[config.mk]
export PLATFORM = asap7
export DESIGN_NAME = pipe_stage_reg_flat
export DESIGN_NICKNAME = d
export VERILOG_FILES = /design/src/rtl/pipe_pkg.sv /design/src/rtl/pipe_stage_reg_if.sv /design/src/rtl/pipe_slot.sv /design/src/rtl/pipe_stage_reg.sv /design/src/flat_wrapper.sv
export SDC_FILE = /design/constraint.sdc
export NUM_CORES = 1
export LEC_CHECK = 0
export BUFFER_PORTS_ARGS = -buffer_cell BUFx2_ASAP7_75t_R
export CAP_MARGIN = 40
export CELL_PAD_IN_SITES_DETAIL_PLACEMENT = 2
export CELL_PAD_IN_SITES_GLOBAL_PLACEMENT = 2
export CORE_MARGIN = 1
export CORE_UTILIZATION = 37
export CORNER = TC
export CTS_CLUSTER_DIAMETER = 50
export DETAILED_ROUTE_END_ITERATION = 8
export GPL_ROUTABILITY_DRIVEN = 0
export MAX_ROUTING_LAYER = M5
export PLACE_DENSITY = 0.89
export SLEW_MARGIN = 10
export SYNTH_ARGS = -nofsm -noshare
export SYNTH_HDL_FRONTEND = slang
export SYNTH_SLANG_ARGS = --single-unit
[constraint.sdc]
# times in ps, capacitances in fF
create_clock -name clk_i -period 294 [get_ports clk_i]
set_input_delay 29.4 -clock clk_i [delete_from_list [all_inputs] [get_ports clk_i]]
set_output_delay 29.4 -clock clk_i [all_outputs]
set_load 1 [all_outputs]
[src/rtl/pipe_pkg.sv]
`default_nettype none
// ============================================================================
// Module   : pipe_pkg
// Brief    : Shared types and constants for the generic pipeline stage register.
// Revision : 1.0 - initial release
// ============================================================================
package pipe_pkg;

    // ST_ prefix keeps the literals distinct from the SKID build parameter.
    typedef enum logic [1:0] {
        ST_EMPTY = 2'd0,
        ST_FULL  = 2'd1,
        ST_SKID  = 2'd2
    } pipe_state_e;

    localparam logic [1:0] c_occ_empty = 2'd0;
    localparam logic [1:0] c_occ_one   = 2'd1;
    localparam logic [1:0] c_occ_two   = 2'd2;

    localparam int c_ctrl_w_dec_ex = 10;
    localparam int c_ctrl_w_ex_mem = 8;
    localparam int c_ctrl_w_mem_wb = 4;

    localparam logic [c_ctrl_w_dec_ex-1:0] c_ctrl_clr_dec_ex = '0;
    localparam logic [c_ctrl_w_ex_mem-1:0] c_ctrl_clr_ex_mem = '0;
    localparam logic [c_ctrl_w_mem_wb-1:0] c_ctrl_clr_mem_wb = '0;

endpackage
`default_nettype wire

[src/rtl/pipe_stage_reg_if.sv]
`default_nettype none
// ============================================================================
// Module   : pipe_stage_reg_if
// Brief    : Handshake, payload, flush and counter bundle of a pipeline stage.
// Revision : 1.0 - initial release
// ============================================================================
interface pipe_stage_reg_if #(
    parameter int CTRL_W = 10,
    parameter int DATA_W = 128,
    parameter int CNT_W  = 16
) ();

    logic              flush_i;
    logic              valid_i;
    logic              ready_o;
    logic [CTRL_W-1:0] ctrl_i;
    logic [DATA_W-1:0] data_i;
    logic              valid_o;
    logic              ready_i;
    logic [CTRL_W-1:0] ctrl_o;
    logic [DATA_W-1:0] data_o;
    logic [1:0]        occupancy_o;
    logic              clr_cnt_i;
    logic [CNT_W-1:0]  stall_cnt_o;
    logic [CNT_W-1:0]  flush_cnt_o;

    modport slave (
        input  flush_i, valid_i, ctrl_i, data_i, ready_i, clr_cnt_i,
        output ready_o, valid_o, ctrl_o, data_o, occupancy_o, stall_cnt_o, flush_cnt_o
    );

    modport master (
        output flush_i, valid_i, ctrl_i, data_i, ready_i, clr_cnt_i,
        input  ready_o, valid_o, ctrl_o, data_o, occupancy_o, stall_cnt_o, flush_cnt_o
    );

endinterface
`default_nettype wire

[src/rtl/pipe_slot.sv]
`default_nettype none
// ============================================================================
// Module   : pipe_slot
// Brief    : One valid/ctrl/data pipeline entry with load, clear and hold.
// Revision : 1.0 - initial release
// ============================================================================
module pipe_slot #(
    parameter int                CTRL_W   = 10,
    parameter int                DATA_W   = 128,
    parameter logic [CTRL_W-1:0] CTRL_CLR = '0
) (
    input  wire logic              clk,
    input  wire logic              rst,
    input  wire logic              i_load,
    input  wire logic              i_clear,
    input  wire logic [CTRL_W-1:0] i_ctrl,
    input  wire logic [DATA_W-1:0] i_data,
    output logic                   o_valid,
    output logic      [CTRL_W-1:0] o_ctrl,
    output logic      [DATA_W-1:0] o_data
);

    logic              r_valid;
    logic [CTRL_W-1:0] r_ctrl;
    logic [DATA_W-1:0] r_data;

    // Clearing forces the bubble control value; data is left untouched.
    always_ff @(posedge clk) begin
        if (rst) begin
            r_valid <= 1'b0;
            r_ctrl  <= CTRL_CLR;
            r_data  <= '0;
        end else if (i_clear) begin
            r_valid <= 1'b0;
            r_ctrl  <= CTRL_CLR;
        end else if (i_load) begin
            r_valid <= 1'b1;
            r_ctrl  <= i_ctrl;
            r_data  <= i_data;
        end
    end

    assign o_valid = r_valid;
    assign o_ctrl  = r_ctrl;
    assign o_data  = r_data;

endmodule
`default_nettype wire

[src/rtl/pipe_stage_reg.sv]
`default_nettype none
// ============================================================================
// Module   : pipe_stage_reg
// Brief    : Parametrised pipeline stage register, optional 2-entry skid buffer.
// Revision : 1.0 - initial release
// ============================================================================
module pipe_stage_reg
    import pipe_pkg::*;
#(
    parameter int                CTRL_W   = 10,
    parameter int                DATA_W   = 128,
    parameter int                SKID     = 1,
    parameter logic [CTRL_W-1:0] CTRL_CLR = '0,
    parameter int                CNT_W    = 16
) (
    input wire logic         clk_i,
    input wire logic         rst_i,
    pipe_stage_reg_if.slave  bus
);

    localparam logic [CNT_W-1:0] c_cnt_max = '1;

    logic              w_in_xfer;
    logic              w_out_xfer;
    logic              w_ready;
    logic              w_main_load;
    logic              w_main_clear;
    logic              w_main_valid;
    logic [CTRL_W-1:0] w_main_ld_ctrl;
    logic [DATA_W-1:0] w_main_ld_data;
    logic [CTRL_W-1:0] w_main_ctrl;
    logic [DATA_W-1:0] w_main_data;
    logic [1:0]        w_occ;
    logic [CNT_W-1:0]  r_stall_cnt;
    logic [CNT_W-1:0]  r_flush_cnt;

    assign w_in_xfer  = bus.valid_i & w_ready;
    assign w_out_xfer = w_main_valid & bus.ready_i;

    pipe_slot #(
        .CTRL_W   (CTRL_W),
        .DATA_W   (DATA_W),
        .CTRL_CLR (CTRL_CLR)
    ) u_main (
        .clk     (clk_i),
        .rst     (rst_i),
        .i_load  (w_main_load),
        .i_clear (w_main_clear),
        .i_ctrl  (w_main_ld_ctrl),
        .i_data  (w_main_ld_data),
        .o_valid (w_main_valid),
        .o_ctrl  (w_main_ctrl),
        .o_data  (w_main_data)
    );

    if (SKID != 0) begin : g_skid
        pipe_state_e       r_state;
        pipe_state_e       w_state_next;
        logic              w_skid_load;
        logic              w_skid_clear;
        logic              w_skid_valid;
        logic              w_from_skid;
        logic [CTRL_W-1:0] w_skid_ctrl;
        logic [DATA_W-1:0] w_skid_data;

        pipe_slot #(
            .CTRL_W   (CTRL_W),
            .DATA_W   (DATA_W),
            .CTRL_CLR (CTRL_CLR)
        ) u_skid (
            .clk     (clk_i),
            .rst     (rst_i),
            .i_load  (w_skid_load),
            .i_clear (w_skid_clear),
            .i_ctrl  (bus.ctrl_i),
            .i_data  (bus.data_i),
            .o_valid (w_skid_valid),
            .o_ctrl  (w_skid_ctrl),
            .o_data  (w_skid_data)
        );

        always_ff @(posedge clk_i) begin
            if (rst_i) begin
                r_state <= ST_EMPTY;
            end else begin
                r_state <= w_state_next;
            end
        end

        always_comb begin
            w_state_next = r_state;
            w_main_load  = 1'b0;
            w_main_clear = 1'b0;
            w_skid_load  = 1'b0;
            w_skid_clear = 1'b0;
            w_from_skid  = 1'b0;
            if (bus.flush_i) begin
                w_state_next = ST_EMPTY;
                w_main_clear = 1'b1;
                w_skid_clear = 1'b1;
            end else begin
                case (r_state)
                    ST_EMPTY: begin
                        if (w_in_xfer) begin
                            w_state_next = ST_FULL;
                            w_main_load  = 1'b1;
                        end
                    end
                    ST_FULL: begin
                        if (w_in_xfer && w_out_xfer) begin
                            w_main_load  = 1'b1;
                        end else if (w_in_xfer) begin
                            w_state_next = ST_SKID;
                            w_skid_load  = 1'b1;
                        end else if (w_out_xfer) begin
                            w_state_next = ST_EMPTY;
                            w_main_clear = 1'b1;
                        end
                    end
                    ST_SKID: begin
                        // Older skid entry moves up so ordering is preserved.
                        if (w_out_xfer) begin
                            w_state_next = ST_FULL;
                            w_main_load  = 1'b1;
                            w_from_skid  = 1'b1;
                            w_skid_clear = 1'b1;
                        end
                    end
                    default: begin
                        w_state_next = ST_EMPTY;
                        w_main_clear = 1'b1;
                        w_skid_clear = 1'b1;
                    end
                endcase
            end
        end

        assign w_ready        = (r_state != ST_SKID);
        assign w_main_ld_ctrl = w_from_skid ? w_skid_ctrl : bus.ctrl_i;
        assign w_main_ld_data = w_from_skid ? w_skid_data : bus.data_i;
        assign w_occ          = w_skid_valid ? c_occ_two :
                                (w_main_valid ? c_occ_one : c_occ_empty);
    end else begin : g_single
        assign w_ready        = bus.ready_i | ~w_main_valid;
        assign w_main_load    = ~bus.flush_i & w_in_xfer;
        assign w_main_clear   = bus.flush_i | (w_out_xfer & ~w_in_xfer);
        assign w_main_ld_ctrl = bus.ctrl_i;
        assign w_main_ld_data = bus.data_i;
        assign w_occ          = w_main_valid ? c_occ_one : c_occ_empty;
    end

    // Clear beats increment; both counters stick at all-ones.
    always_ff @(posedge clk_i) begin
        if (rst_i || bus.clr_cnt_i) begin
            r_stall_cnt <= '0;
            r_flush_cnt <= '0;
        end else begin
            if (w_main_valid && !bus.ready_i && (r_stall_cnt != c_cnt_max)) begin
                r_stall_cnt <= r_stall_cnt + CNT_W'(1);
            end
            if (bus.flush_i && (r_flush_cnt != c_cnt_max)) begin
                r_flush_cnt <= r_flush_cnt + CNT_W'(1);
            end
        end
    end

    assign bus.ready_o     = w_ready;
    assign bus.valid_o     = w_main_valid;
    assign bus.ctrl_o      = w_main_ctrl;
    assign bus.data_o      = w_main_data;
    assign bus.occupancy_o = w_occ;
    assign bus.stall_cnt_o = r_stall_cnt;
    assign bus.flush_cnt_o = r_flush_cnt;

endmodule
`default_nettype wire

[src/flat_wrapper.sv]
// flat-port wrapper written by rule: the top's interface ports become plain ports
module pipe_stage_reg_flat import pipe_pkg::*;
#(
    parameter int                CTRL_W   = 10,
    parameter int                DATA_W   = 128,
    parameter int                SKID     = 1,
    parameter logic [CTRL_W-1:0] CTRL_CLR = '0,
    parameter int                CNT_W    = 16
)
  (clk_i, rst_i, bus_flush_i, bus_valid_i, bus_ctrl_i, bus_data_i, bus_ready_i, bus_clr_cnt_i, bus_ready_o, bus_valid_o, bus_ctrl_o, bus_data_o, bus_occupancy_o, bus_stall_cnt_o, bus_flush_cnt_o);
  pipe_stage_reg_if #(.CTRL_W(CTRL_W), .DATA_W(DATA_W), .CNT_W(CNT_W)) bus_i ();
  input wire logic clk_i;
  input wire logic rst_i;
  input wire logic [$bits(bus_i.flush_i)-1:0] bus_flush_i;
  input wire logic [$bits(bus_i.valid_i)-1:0] bus_valid_i;
  input wire logic [$bits(bus_i.ctrl_i)-1:0] bus_ctrl_i;
  input wire logic [$bits(bus_i.data_i)-1:0] bus_data_i;
  input wire logic [$bits(bus_i.ready_i)-1:0] bus_ready_i;
  input wire logic [$bits(bus_i.clr_cnt_i)-1:0] bus_clr_cnt_i;
  output wire logic [$bits(bus_i.ready_o)-1:0] bus_ready_o;
  output wire logic [$bits(bus_i.valid_o)-1:0] bus_valid_o;
  output wire logic [$bits(bus_i.ctrl_o)-1:0] bus_ctrl_o;
  output wire logic [$bits(bus_i.data_o)-1:0] bus_data_o;
  output wire logic [$bits(bus_i.occupancy_o)-1:0] bus_occupancy_o;
  output wire logic [$bits(bus_i.stall_cnt_o)-1:0] bus_stall_cnt_o;
  output wire logic [$bits(bus_i.flush_cnt_o)-1:0] bus_flush_cnt_o;
  assign bus_i.flush_i = bus_flush_i;
  assign bus_i.valid_i = bus_valid_i;
  assign bus_i.ctrl_i = bus_ctrl_i;
  assign bus_i.data_i = bus_data_i;
  assign bus_i.ready_i = bus_ready_i;
  assign bus_i.clr_cnt_i = bus_clr_cnt_i;
  assign bus_ready_o = bus_i.ready_o;
  assign bus_valid_o = bus_i.valid_o;
  assign bus_ctrl_o = bus_i.ctrl_o;
  assign bus_data_o = bus_i.data_o;
  assign bus_occupancy_o = bus_i.occupancy_o;
  assign bus_stall_cnt_o = bus_i.stall_cnt_o;
  assign bus_flush_cnt_o = bus_i.flush_cnt_o;
  pipe_stage_reg #(.CTRL_W(CTRL_W), .DATA_W(DATA_W), .SKID(SKID), .CTRL_CLR(CTRL_CLR), .CNT_W(CNT_W)) u_core (.clk_i(clk_i), .rst_i(rst_i), .bus(bus_i));
endmodule
==> implementation parameters, run 1 <==
Parameter                              Value

Status
  Outcome ... completed

Floorplan
  Placeable Area ... 584 um2
  IO Pins ... between 300 and 400
  Rows ... 89
  Die H ... 26.3 um
  DIE AREA ... 694 um2
  Width of the chip ... 26.3 um
  Initial core utilization ... between 30% and 40%

STA
  Final min period ... a little under 300 ps
  Final Hold Violating Endpoints ... 0
  Layout Skew ... 8.11 ps
  Max-slew violation total from the final report ... 0
  # setup viols final ... 0
  Setup TNS Final ... 0 ps
  Unrepaired setup endpoints after global routing ... yes
  Worst slew margin relative to its limit ... 41.9%
  Maximum clock rate ... 3410 MHz
  Final worst path period share ... 99.6%
  Worst-margin pin slew ... 186 ps
  Smallest hold slack ... 3.18 ps

Pwr
  PwrDens ... 10,100 nW/um2
  Static Leak ... 244 nW
  Maximum vdd drop ... around 4.1 mV

Place
  Area post-placement ... 243 um2
  PortBufs ... 317
  Post-DP HPWL ... 4130 um

Synth
  Cell type with the highest aggregate area in the netlist ... DFFHQNx1_ASAP7_75t_R
  Total nets after synthesis ... 1,758
  Post-synthesis cell area ... approximately 220 um2
  Share of async-settable or async-resettable flops after synthesis ... 0%
  Post-Syn Instances ... between 1,500 and 2,000
  Most frequently used flop master after synthesis ... DFFHQNx1_ASAP7_75t_R
  Fraction of synthesized cell area taken by the top area cell type ... 41.5%
  Part of the Yosys area used for sequential elements ... 41.5%
  Average cell area after synthesis ... 0.136 um2
  Yosys warning total ... 1
  Area contributors post-synth ... DFFHQNx1_ASAP7_75t_R 42%, AOI211x1_ASAP7_75t_R 11%, OA211x2_ASAP7_75t_R 7.7%
  Number of flip-flops and latches in the synthesized netlist ... 312
  Unique cell type count in the Yosys netlist ... 31

Finish
  Most frequent cells in the layout ... 603 x BUFx2_ASAP7_75t_R, 312 x DFFHQNx1_ASAP7_75t_R, 177 x INVx1_ASAP7_75t_R, 154 x NOR2x1_ASAP7_75t_R, 148 x OA21x2_ASAP7_75t_R
  Utilization after layout ... 46.5%
  Layout filler cell count ... 3,702
  Final layout net count ... 2,325
  Leading cell type in the layout, fill and taps excluded ... BUFx2_ASAP7_75t_R
  Antenna diode instance count ... 0
  Storage element area ... 91.0 um2
  Ratio of cells with drive above 1 in the final layout ... 48.4%
  Area of the multi-input gates ... 106 um2
  Post-Layout Inst Area ... ~270 um2
  Area growth from synthesis to layout ... 24.0%

Critical path
  Crit path buffers/inverters ... 3
  Largest driver fanout on the critical path ... 33
  Crit. path cell count ... 7
  Classification of the worst setup path ... reg -> reg
  R2R depth ... 7
  Startpoint of the worst-slack reg-to-reg timing path ... u_core.g_skid.r_state[1]
  Data required, critical path ... 359 ps
  Startpoint types ... flop
  Endpoint of the most critical register-to-register path ... u_core.u_main.o_data[83]
  Delay of the slowest critical-path stage ... slightly above 60 ps
  CP delay by family, top ... buffers and inverters
  Critical path's slowest cell ... DFFHQNx1_ASAP7_75t_R
  Worst setup startpoint ... u_core.g_skid.r_state[1]
  Crit end category ... flop
  Destination of the critical timing path ... u_core.u_main.o_data[83]
  Worst setup slack for register-to-register paths ... 1 ps
  Cells traversed along the worst timing path ... INVx1 -> AND5x2 -> BUFx6f -> BUFx12f -> NOR2x1 -> AO21x1 -> AOI211x1
  Arrival time reported for the critical path endpoint ... approximately 360 ps

Min path
  Number of instances on the worst hold path ... 5
  Tightest Hold Check Type ... in -> reg

Route
  Vias ... 17,500
  Detailed-route DRC error count ... 0
  Routed WL per cell ... 2.90 um
  First-pass detailed-route iteration total ... 5
  Total routed wire length on the M2 layer ... 2480 um
  Number of vias per cell after detailed routing ... 7.38
  Routed wire length ... between 6000 and 7000 um
  M4 wire len ... between 400 and 500 um
  Detailed Route Iter0 Violations ... 204
  Routed length on M3 ... ~3700 um
  Count of nets left with antenna violations after detail routing ... 0

Clock tree
  Clock tree root buffer cell ... BUFx8_ASAP7_75t_R
  Clock insertion delay at the later pin of the skew report ... 89 ps
  TritonCTS sink count ... between 300 and 400
  CTS tree ... built
  Number of buffers created by CTS ... 19
  H-tree lvl count ... 1
  Maximum clock path buffer count ... 3
  Clock transition at path regs ... 18 ps

Job
  Max-cap viol count ... 0

Global routing
  Busiest layer in global routing ... M3
  Remaining global-route overflow ... 0
  GR M2 Demand/Resource ... 23.4%
  M4 capacity usage during global routing ... 2.47%
  M3 usage ... 26.9%
  Largest net degree at the start of global routing ... 76
  Via count of the first global-routing pass ... 17,700
  First-pass GRT wire length ... slightly above 10,000 um
  Overall global routing resource usage ... 15.0%
==> kinds of logic (layout without fill, tap and decap cells) <==
| group | Yosys count | count (layout) | share of synthesized area (%) |
|---|---|---|---|
| compound gates | 582 | 582 | 31.8 |
| simple gates | 383 | 383 | 15.8 |
| flops | 312 | 312 | 41.5 |
| xor+xnor | 13 | 13 | 0.951 |
| buf+inv | 324 | 902 | 10.0 |
==> state kept, by name (all words and copies together), names as in the netlist, 2 cells and up <==
| name | count |
|---|---|
| u_core.u_main.o_ctrl | 10 |
| u_core.g_skid.u_skid.o_data | 128 |
| u_core.g_skid.u_skid.o_ctrl | 10 |
| u_core.g_skid.r_state | 2 |
| u_core.bus.flush_cnt_o | 16 |
| u_core.u_main.o_data | 128 |
| u_core.bus.stall_cnt_o | 16 |
==> how the worst min path moves through the flow <==
stage	to	from
floorplan	u_core.g_skid.u_skid.o_data[65]	bus_data_i[65]
global placement	u_core.u_main.o_data[20]	rst_i
detailed placement	u_core.u_main.o_data[20]	rst_i
CTS	u_core.u_main.o_data[113]	bus_data_i[113]
global route	u_core.g_skid.u_skid.o_data[33]	bus_data_i[33]
finish	u_core.u_main.o_data[11]	bus_data_i[11]
==> synthesized netlist by cell type (3+ instances only) <==
cell and instances:
NAND2x1_ASAP7_75t_R 147, BUFx6f_ASAP7_75t_R 13, OR2x2_ASAP7_75t_R 6, OR4x1_ASAP7_75t_R 14, NOR2x1_ASAP7_75t_R 154, AND2x2_ASAP7_75t_R 21
AND4x1_ASAP7_75t_R 3, NOR3x1_ASAP7_75t_R 5, AOI21x1_ASAP7_75t_R 3, OA21x2_ASAP7_75t_R 148, OR5x1_ASAP7_75t_R 4, BUFx2_ASAP7_75t_R 92
INVx1_ASAP7_75t_R 178, XNOR2x2_ASAP7_75t_R 13, OR3x1_ASAP7_75t_R 11, AOI211x1_ASAP7_75t_R 139, OA211x2_ASAP7_75t_R 144, AO21x1_ASAP7_75t_R 144
BUFx12f_ASAP7_75t_R 11, DFFHQNx1_ASAP7_75t_R 312, BUFx3_ASAP7_75t_R 26, AND3x1_ASAP7_75t_R 13
==> timing repair <==
item,4_1_cts,5_1_grt
hold buffers,284,0
hold endpoints to repair,284,0
pin swaps,0,1
gates cloned,0,0
setup buffers,0,2
resized for setup,3,12
endpoints found under the setup margin,11,150
==> stage by stage <==
step,power (mW),setup WS (ps),cells
after CTS,2.75,0.358,2368
after detailed placement,1.80,3.72,2052
final,2.75,1.16,2370
after global placement,1.79,13.0,2051
after global routing,2.82,-2.37,2370
after floorplan,1.67,18.5,1614
==> power by group <==
group | switching, mW | total [mW] | internal [mW]
clock | 0.455 | 0.914 | 0.459
sequential | 0.0340 | 1.36 | 1.33
combinational | 0.227 | 0.477 | 0.249
total | 0.717 | 2.75 | 2.03
==> layout make-up <==
cell class / instances / area share, %
clock buffers: 28 / 2.40
multi-input cells: 978 / 39.1
clock inverters: 4 / 0.118
well taps: 178 / 1.91
repair buffers: 690 / 20.0
inverters: 180 / 2.92
flip-flops and latches: 312 / 33.5
==> tightest hold or removal path: cells and delay by family <==
family / cells / cell delay, ps
buffers and inverters: 2 / 36
AO/OA/AOI/OAI: 2 / 30
AND/OR/NAND/NOR: 1 / 11
==> layer usage <==
metal  part of all wire, %  vias up
M1                       -     6613
M2                      36     9789
M3                      54      850
M4                     6.5      238
M5                     3.6        0
M6                       0        0
M7                       0        -
Power figures use the tool's default switching activity.
==> inputs of run 2 (changes only) <==
- PLACE_DENSITY: 0.89 -> default
- PLACE_DENSITY_LB_ADDON: default -> 0.1
- clock period: 294 -> 285 ps (I/O delays scaled with it)
==> run 2 against run 1 <==
Critical endpoint is now u_core.u_main.o_data[103]. Combinational power up 5.2%. Highest routed layer unchanged. The flow now finishes with violations (max-slew violations, negative setup slack). Sequential power up 3%. Count of clock-buffer cells in the layout down 1. Sequential share of layout area down 0.54 points. Setup slack worse by 33 ps.
==> implementation parameters, run 2 (synthesis gave the netlist of run 1 again) <==
Parameter                              Value

Status
  Outcome ... finished with violations
  Violations in the final reports ... max-slew violations, negative setup slack

Clock tree
  Maximum clock path buffer count ... 3 (unchanged)
  CTS tree ... built
  H-tree lvl count ... 1 (unchanged)
  Clock insertion delay at the later pin of the skew report ... 90 ps (about the same)
  Number of buffers created by CTS ... 19 (unchanged)
  Clock tree root buffer cell ... BUFx8_ASAP7_75t_R
  Clock transition at path regs ... 17 ps (about the same)
  TritonCTS sink count ... 312 (unchanged)

Pwr
  Maximum vdd drop ... 4.39 mV (+5.9%)
  Static Leak ... 252 nW (+3.4%)
  PwrDens ... 10,500 nW/um2 (+3.5%)
  Total power of the final layout ... 2.89 mW (+5.2%)

Route
  Total routed wire length on the M2 layer ... 2500 um (+0.77%)
  Vias ... 16,800 (-4.1%)
  Number of vias per cell after detailed routing ... 7.02 (-4.9%)
  Routed wire length ... 6060 um (-12%)
  M4 wire len ... 355 um (-20%)
  Routed length on M3 ... 3000 um (-19%)
  Routed WL per cell ... 2.54 um (-13%)
  Uppermost layer routed ... M5
  Detailed-route DRC error count ... 0 (unchanged)
  Count of nets left with antenna violations after detail routing ... 0 (unchanged)
  First-pass detailed-route iteration total ... 4 (-1)
  Detailed Route Iter0 Violations ... 232 (+14%)

Global routing
  Overall global routing resource usage ... 13.0% (-2.0 points)
  Via count of the first global-routing pass ... 17,000 (-4.1%)
  Largest net degree at the start of global routing ... 140 (+84%)
  Remaining global-route overflow ... 0 (unchanged)
  First-pass GRT wire length ... 9160 um (-12%)

Place
  PortBufs ... 317 (unchanged)
  Area post-placement ... 244 um2 (+0.12%)
  Post-DP HPWL ... 3790 um (-8.2%)
  Placed cells ... 2,046 (-0.29%)

Floorplan
  DIE AREA ... 694 um2 (unchanged)
  IO Pins ... 318 (unchanged)
  Die H ... 26.3 um (unchanged)
  Rows ... 89 (unchanged)
  Width of the chip ... 26.3 um (unchanged)
  Placeable Area ... 584 um2 (unchanged)
  Initial core utilization ... 37.5% (unchanged)

Critical path
  Largest driver fanout on the critical path ... 108 (+230%)
  Crit end category ... flop
  Data required, critical path ... 351 ps (-8 ps)
  Classification of the worst setup path ... in -> reg
  Startpoint types ... input port
  Arrival time reported for the critical path endpoint ... 383 ps (+25 ps)

STA
  Final worst slack ... -32.2 ps (-33.4 ps)
  Worst slew margin relative to its limit ... -41.2% (-83 points)
  Final min period ... between 300 and 400 ps
  Unrepaired setup endpoints after global routing ... yes
  Maximum clock rate ... 3150 MHz
  Final Hold Violating Endpoints ... 0 (unchanged)
  Worst-margin pin slew ... 452 ps (+266 ps)
  Setup TNS Final ... -1224 ps (-1224 ps)
  Smallest hold slack ... 2.48 ps (-0.698 ps)
  Max-slew violation total from the final report ... 69 (+69)
  Layout Skew ... 9.08 ps (+0.975 ps)
  Final worst path period share ... 111%
  # setup viols final ... 60 (+60)

Finish
  Antenna diode instance count ... 0 (unchanged)
  Area growth from synthesis to layout ... 26.0%
  Leading cell type in the layout, fill and taps excluded ... BUFx2_ASAP7_75t_R
  Final layout net count ... 2,342 (+0.73%)
  Post-Layout Inst Area ... 276 um2 (+1.7%)
  Most frequent cells in the layout ... 607 x BUFx2_ASAP7_75t_R, 312 x DFFHQNx1_ASAP7_75t_R, 176 x INVx1_ASAP7_75t_R, 153 x NOR2x1_ASAP7_75t_R, 148 x OA21x2_ASAP7_75t_R
  Ratio of cells with drive above 1 in the final layout ... 49.0% (+0.51 points)
  Filler-free cell count of the finished design ... 2,388 (+0.76%)

Min path
  Tightest Hold Check Type ... in -> reg

Job
  Max-cap viol count ... 0 (unchanged)
## run 2: cell types whose count changed in the layout (fill, tap and decap cells not counted), sizes merged
cell,delta
BUF,+16
CKINVDC,+1
INV,+1
## run 2: critical path: stages
cell and delay, ps:
BUFx2_ASAP7_75t_R 15, BUFx3_ASAP7_75t_R 21, BUFx6f_ASAP7_75t_R 32, BUFx10_ASAP7_75t_R 44, OA21x2_ASAP7_75t_R 74, AOI211x1_ASAP7_75t_R 17
## run 2: what timing repair did
item                                   4_1_cts  5_1_grt
hold buffers                               286        2
pin swaps                                    0       12
setup endpoints to repair                    4      158
endpoints found under the hold margin      284        2
setup buffers                                0       13
resized for setup                            1       14
gates cloned                                 0        8
## run 2: path summary, 6_finish.rpt
check	to	depth (start not counted)	start	slack (ps)
max	u_core.u_main.o_data[103]	6	bus_flush_i	-32
min	u_core.u_main.o_data[76]	5	bus_data_i[76]	2
max reg2reg	u_core.u_main.o_data[64]	7	u_core.u_main.o_valid	3
min reg2reg	u_core.u_main.o_data[52]	2	u_core.u_main.o_data[52]	68
## run 2: metrics by stage
| stage | util (%) | setup WS (ps) |
|---|---|---|
| final | 47.3 | -32.2 |
| after global routing | 47.3 | -7.91 |
| after CTS | 46.6 | 2.85 |
| after detailed placement | 41.7 | 1.56 |
| after global placement | 41.7 | 8.10 |
| after floorplan | - | 9.49 |
## run 2: layout make-up
class / instances / area (um2)
Clock inverter: 6 / 0.744
Fill cell: 3832 / 308
Tap cell: 178 / 5.19
Multi-Input combinational cell: 978 / 106
Sequential cell: 312 / 91.0
Timing Repair Buffer: 707 / 58.0
Inverter: 180 / 7.96
Clock buffer: 27 / 6.87
## run 2: per-layer routing
metal	vias to the layer above	global-route usage [%]
M1	6648	-
M2	9277	22.6
M3	644	21.5
M4	199	2.29
M5	0	2.08
M6	0	-
M7	-	-
## run 2: power breakdown
part	total (mW)	switching, mW	leakage (nW)	internal, mW
Combinational	0.502	0.228	172	0.273
Sequential	1.40	0.0321	69.2	1.37
Clock	0.991	0.480	11.1	0.511
Total	2.89	0.740	252	2.15
==> inputs of run 3 (changes only) <==
- ABC_AREA: default -> 1
==> run 3 against run 2 <==
The run now ends clean. Core utilization grew 1.3 points. Clock power grew 9%. Register-to-register slack is essentially flat. Critical path type is now reg -> reg. Largest power group unchanged. Highest routed layer unchanged.
==> implementation parameters, run 3 <==
Parameter                              Value

Route
  Count of nets left with antenna violations after detail routing ... 0 (unchanged)
  First-pass detailed-route iteration total ... 4 (unchanged)
  Detailed Route Iter0 Violations ... 293 (+26%)
  Number of vias per cell after detailed routing ... 7.00 (-0.28%)
  Vias ... 18,600 (+11%)
  Routed wire length ... 6880 um (+14%)
  Detailed-route DRC error count ... 0 (unchanged)
  Routed WL per cell ... 2.59 um (+2.0%)

Synth
  Post-Syn Instances ... 1,752 (+8.6%)
  Yosys warning total ... 1 (unchanged)
  Unique cell type count in the Yosys netlist ... 25 (-19%)
  Most common cell in the netlist ... DFFHQNx1_ASAP7_75t_R
  Part of the Yosys area used for sequential elements ... 40.5% (-1.1 points)
  Share of async-settable or async-resettable flops after synthesis ... 0% (unchanged)
  Area contributors post-synth ... DFFHQNx1_ASAP7_75t_R 40%, AOI21x1_ASAP7_75t_R 16%, OAI21x1_ASAP7_75t_R 8.1%
  Average cell area after synthesis ... 0.128 um2 (-5.5%)
  Most frequently used flop master after synthesis ... DFFHQNx1_ASAP7_75t_R
  Post-synthesis cell area ... 225 um2 (+2.6%)
  Fraction of synthesized cell area taken by the top area cell type ... 40.5% (-1.1 points)
  Number of flip-flops and latches in the synthesized netlist ... 312 (unchanged)
  Total nets after synthesis ... 1,896 (+7.8%)
  Most numerous cell types in the synthesized netlist ... 312 x DFFHQNx1_ASAP7_75t_R, 305 x AOI21x1_ASAP7_75t_R, 256 x INVx1_ASAP7_75t_R
  Cell type with the highest aggregate area in the netlist ... DFFHQNx1_ASAP7_75t_R

Global routing
  M4 capacity usage during global routing ... 2.51% (+0.22 points)
  GR M2 Demand/Resource ... 26.1% (+3.5 points)
  First-pass GRT wire length ... 10,500 um (+14%)
  Busiest layer in global routing ... M2
  Via count of the first global-routing pass ... 18,600 (+9.6%)
  Overall global routing resource usage ... 14.9% (+1.9 points)
  Largest net degree at the start of global routing ... 72 (-49%)
  M3 usage ... 24.7% (+3.2 points)
  Remaining global-route overflow ... 0 (unchanged)

Finish
  Area growth from synthesis to layout ... 30.8%
  Final layout net count ... 2,609 (+11%)
  Layout filler cell count ... 4,105 (+7.1%)
  Leading cell type in the layout, fill and taps excluded ... BUFx2_ASAP7_75t_R
  Ratio of cells with drive above 1 in the final layout ... 44.9% (-4.1 points)
  Most frequent cells in the layout ... 738 x BUFx2_ASAP7_75t_R, 312 x DFFHQNx1_ASAP7_75t_R, 305 x AOI21x1_ASAP7_75t_R, 251 x INVx1_ASAP7_75t_R, 181 x NAND2x1_ASAP7_75t_R
  Post-Layout Inst Area ... 294 um2 (+6.5%)
  Utilization after layout ... 48.6% (+1.3 points)
  Antenna diode instance count ... 0 (unchanged)

STA
  Unrepaired setup endpoints after global routing ... yes
  Final min period ... 283 ps (-34.1 ps)
  Maximum clock rate ... 3530 MHz (+12%)
  Final worst path period share ... 99.3% (-12 points)
  Layout Skew ... 8.91 ps (-0.175 ps)
  Final worst slack ... 1.88 ps (+34.1 ps)
  Final Hold Violating Endpoints ... 0 (unchanged)
  Worst-margin pin slew ... 199 ps (-253 ps)
  Worst slew margin relative to its limit ... 37.9% (+79 points)
  Max-slew violation total from the final report ... 0 (-100%)
  # setup viols final ... 0 (-100%)
  Setup TNS Final ... 0 ps (+1224 ps)

Min path
  Launch point of the worst hold path ... bus_clr_cnt_i
  Tightest Hold Check Type ... in -> reg
  Number of instances on the worst hold path ... 5 (unchanged)
  Hold path endpoint ... u_core.bus.stall_cnt_o[7]

Clock tree
  Clock tree root buffer cell ... BUFx8_ASAP7_75t_R
  Maximum clock path buffer count ... 3 (unchanged)
  H-tree lvl count ... 1 (unchanged)
  TritonCTS sink count ... 312 (unchanged)
  Clock transition at path regs ... 16 ps (about the same)
  CTS tree ... built
  Number of buffers created by CTS ... 19 (unchanged)
  Clock insertion delay at the later pin of the skew report ... 91 ps (about the same)

Place
  PortBufs ... 317 (unchanged)
  Area post-placement ... 252 um2 (+3.5%)
  Post-DP HPWL ... 4220 um (+11%)
  Minimum setup slack after placement ... 1.33 ps (-0.226 ps)

Critical path
  Largest driver fanout on the critical path ... 35 (-68%)
  Startpoint of the worst-slack reg-to-reg timing path ... u_core.u_main.o_valid
  Arrival time reported for the critical path endpoint ... 357 ps (-26 ps)
  Crit end category ... flop
  Worst setup slack for register-to-register paths ... 2 ps (about the same)
  R2R depth ... 7 (unchanged)
  Endpoint of the most critical register-to-register path ... u_core.g_skid.u_skid.o_data[73]
  Classification of the worst setup path ... reg -> reg
  Worst setup startpoint ... u_core.u_main.o_valid
  Startpoint types ... flop
  Data required, critical path ... 359 ps (+8 ps)

Floorplan
  Initial core utilization ... 37.2% (-0.36 points)
  IO Pins ... 318 (unchanged)
  Die H ... 26.7 um (+1.2%)
  DIE AREA ... 710 um2 (+2.4%)
  Placeable Area ... 605 um2 (+3.6%)
  Width of the chip ... 26.7 um (+1.2%)
  Rows ... 91 (+2.2%)

Pwr
  Maximum vdd drop ... 4.11 mV (-6.4%)
  PwrDens ... 10,300 nW/um2 (-2.0%)
  Static Leak ... 272 nW (+7.8%)

Status
  Outcome ... completed

Job
  Max-cap viol count ... 0 (unchanged)
run 3: changes by cell type after synthesis, moves of 78 or more:
cell,previous run,this run
NOR2x1_ASAP7_75t_R,154,67
AOI21x1_ASAP7_75t_R,3,305
OAI21x1_ASAP7_75t_R,2,156
AOI211x1_ASAP7_75t_R,139,1
INVx1_ASAP7_75t_R,178,256
AO21x1_ASAP7_75t_R,144,7
run 3: worst max path at each step:
stage                                      endpoint  slack (ps)
CTS                                     bus_ready_o           3
finish              u_core.g_skid.u_skid.o_data[73]           2
global placement           u_core.u_main.o_data[63]           7
floorplan                 u_core.u_main.o_data[100]         0.3
global route        u_core.g_skid.u_skid.o_data[73]          -6
detailed placement        u_core.u_main.o_data[105]           1
run 3: timing repair:
action | 4_1_cts | 5_1_grt
pin swaps | 0 | 17
setup buffers | 3 | 13
hold endpoints to repair | 282 | 0
gates resized for setup | 5 | 24
gates cloned | 1 | 0
endpoints found under the setup margin | 1 | 157
hold buffers | 422 | 0
run 3: power breakdown:
part	switching [mW]	internal [mW]	leakage [nW]	total, mW
combinational	0.290	0.257	190	0.547
clock	0.491	0.585	12.7	1.08
sequential	0.0201	1.38	69.2	1.40
run 3: cell families (layout without fill, tap and decap cells):
kind of cell | after synthesis | after routing | share of synthesized area (%)
compound gates | 676 | 676 | 34.1
flops | 312 | 312 | 40.5
xor+xnor | 8 | 8 | 0.571
buf+inv | 399 | 1125 | 10.2
simple gates | 357 | 357 | 14.7
run 3: cell type report:
cell class	count	area, um2	share of cell area [%]
Multi-Input combinational cell	1041	111	37.8
Sequential cell	312	91.0	30.9
Timing Repair Buffer	833	66.8	22.7
Inverter	258	11.5	3.92
Clock buffer	29	7.81	2.66
Tap cell	182	5.31	1.80
Clock inverter	5	0.481	0.164
run 3: metal layers:
metal / wire (um) / vias up / part of all wire (%)
M7: 0 / - / 0
M6: 0 / 0 / 0
M5: 238 / 0 / 3.5
M4: 423 / 220 / 6.1
M3: 3490 / 796 / 51
M2: 2730 / 10400 / 40
M1: - / 7203 / -
run 3: through the flow:
step | hold WS [ps] | power (mW) | cells
final | 6.85 | 3.02 | 2660
after floorplan | 36.9 | 1.72 | 1752
after global routing | 1.64 | 3.10 | 2660
after global placement | 56.9 | 1.87 | 2188
after detailed placement | 57.2 | 1.87 | 2188
after CTS | 0.719 | 3.02 | 2648
run 3: worst max-delay path: stages (launching register included):
cell and delay (ps):
DFFHQNx1_ASAP7_75t_R 64, NOR2x1_ASAP7_75t_R 33, NOR2x1_ASAP7_75t_R 23, NAND2x1_ASAP7_75t_R 20, BUFx6f_ASAP7_75t_R 28, BUFx10_ASAP7_75t_R 31
NAND2x1_ASAP7_75t_R 22, OA211x2_ASAP7_75t_R 30
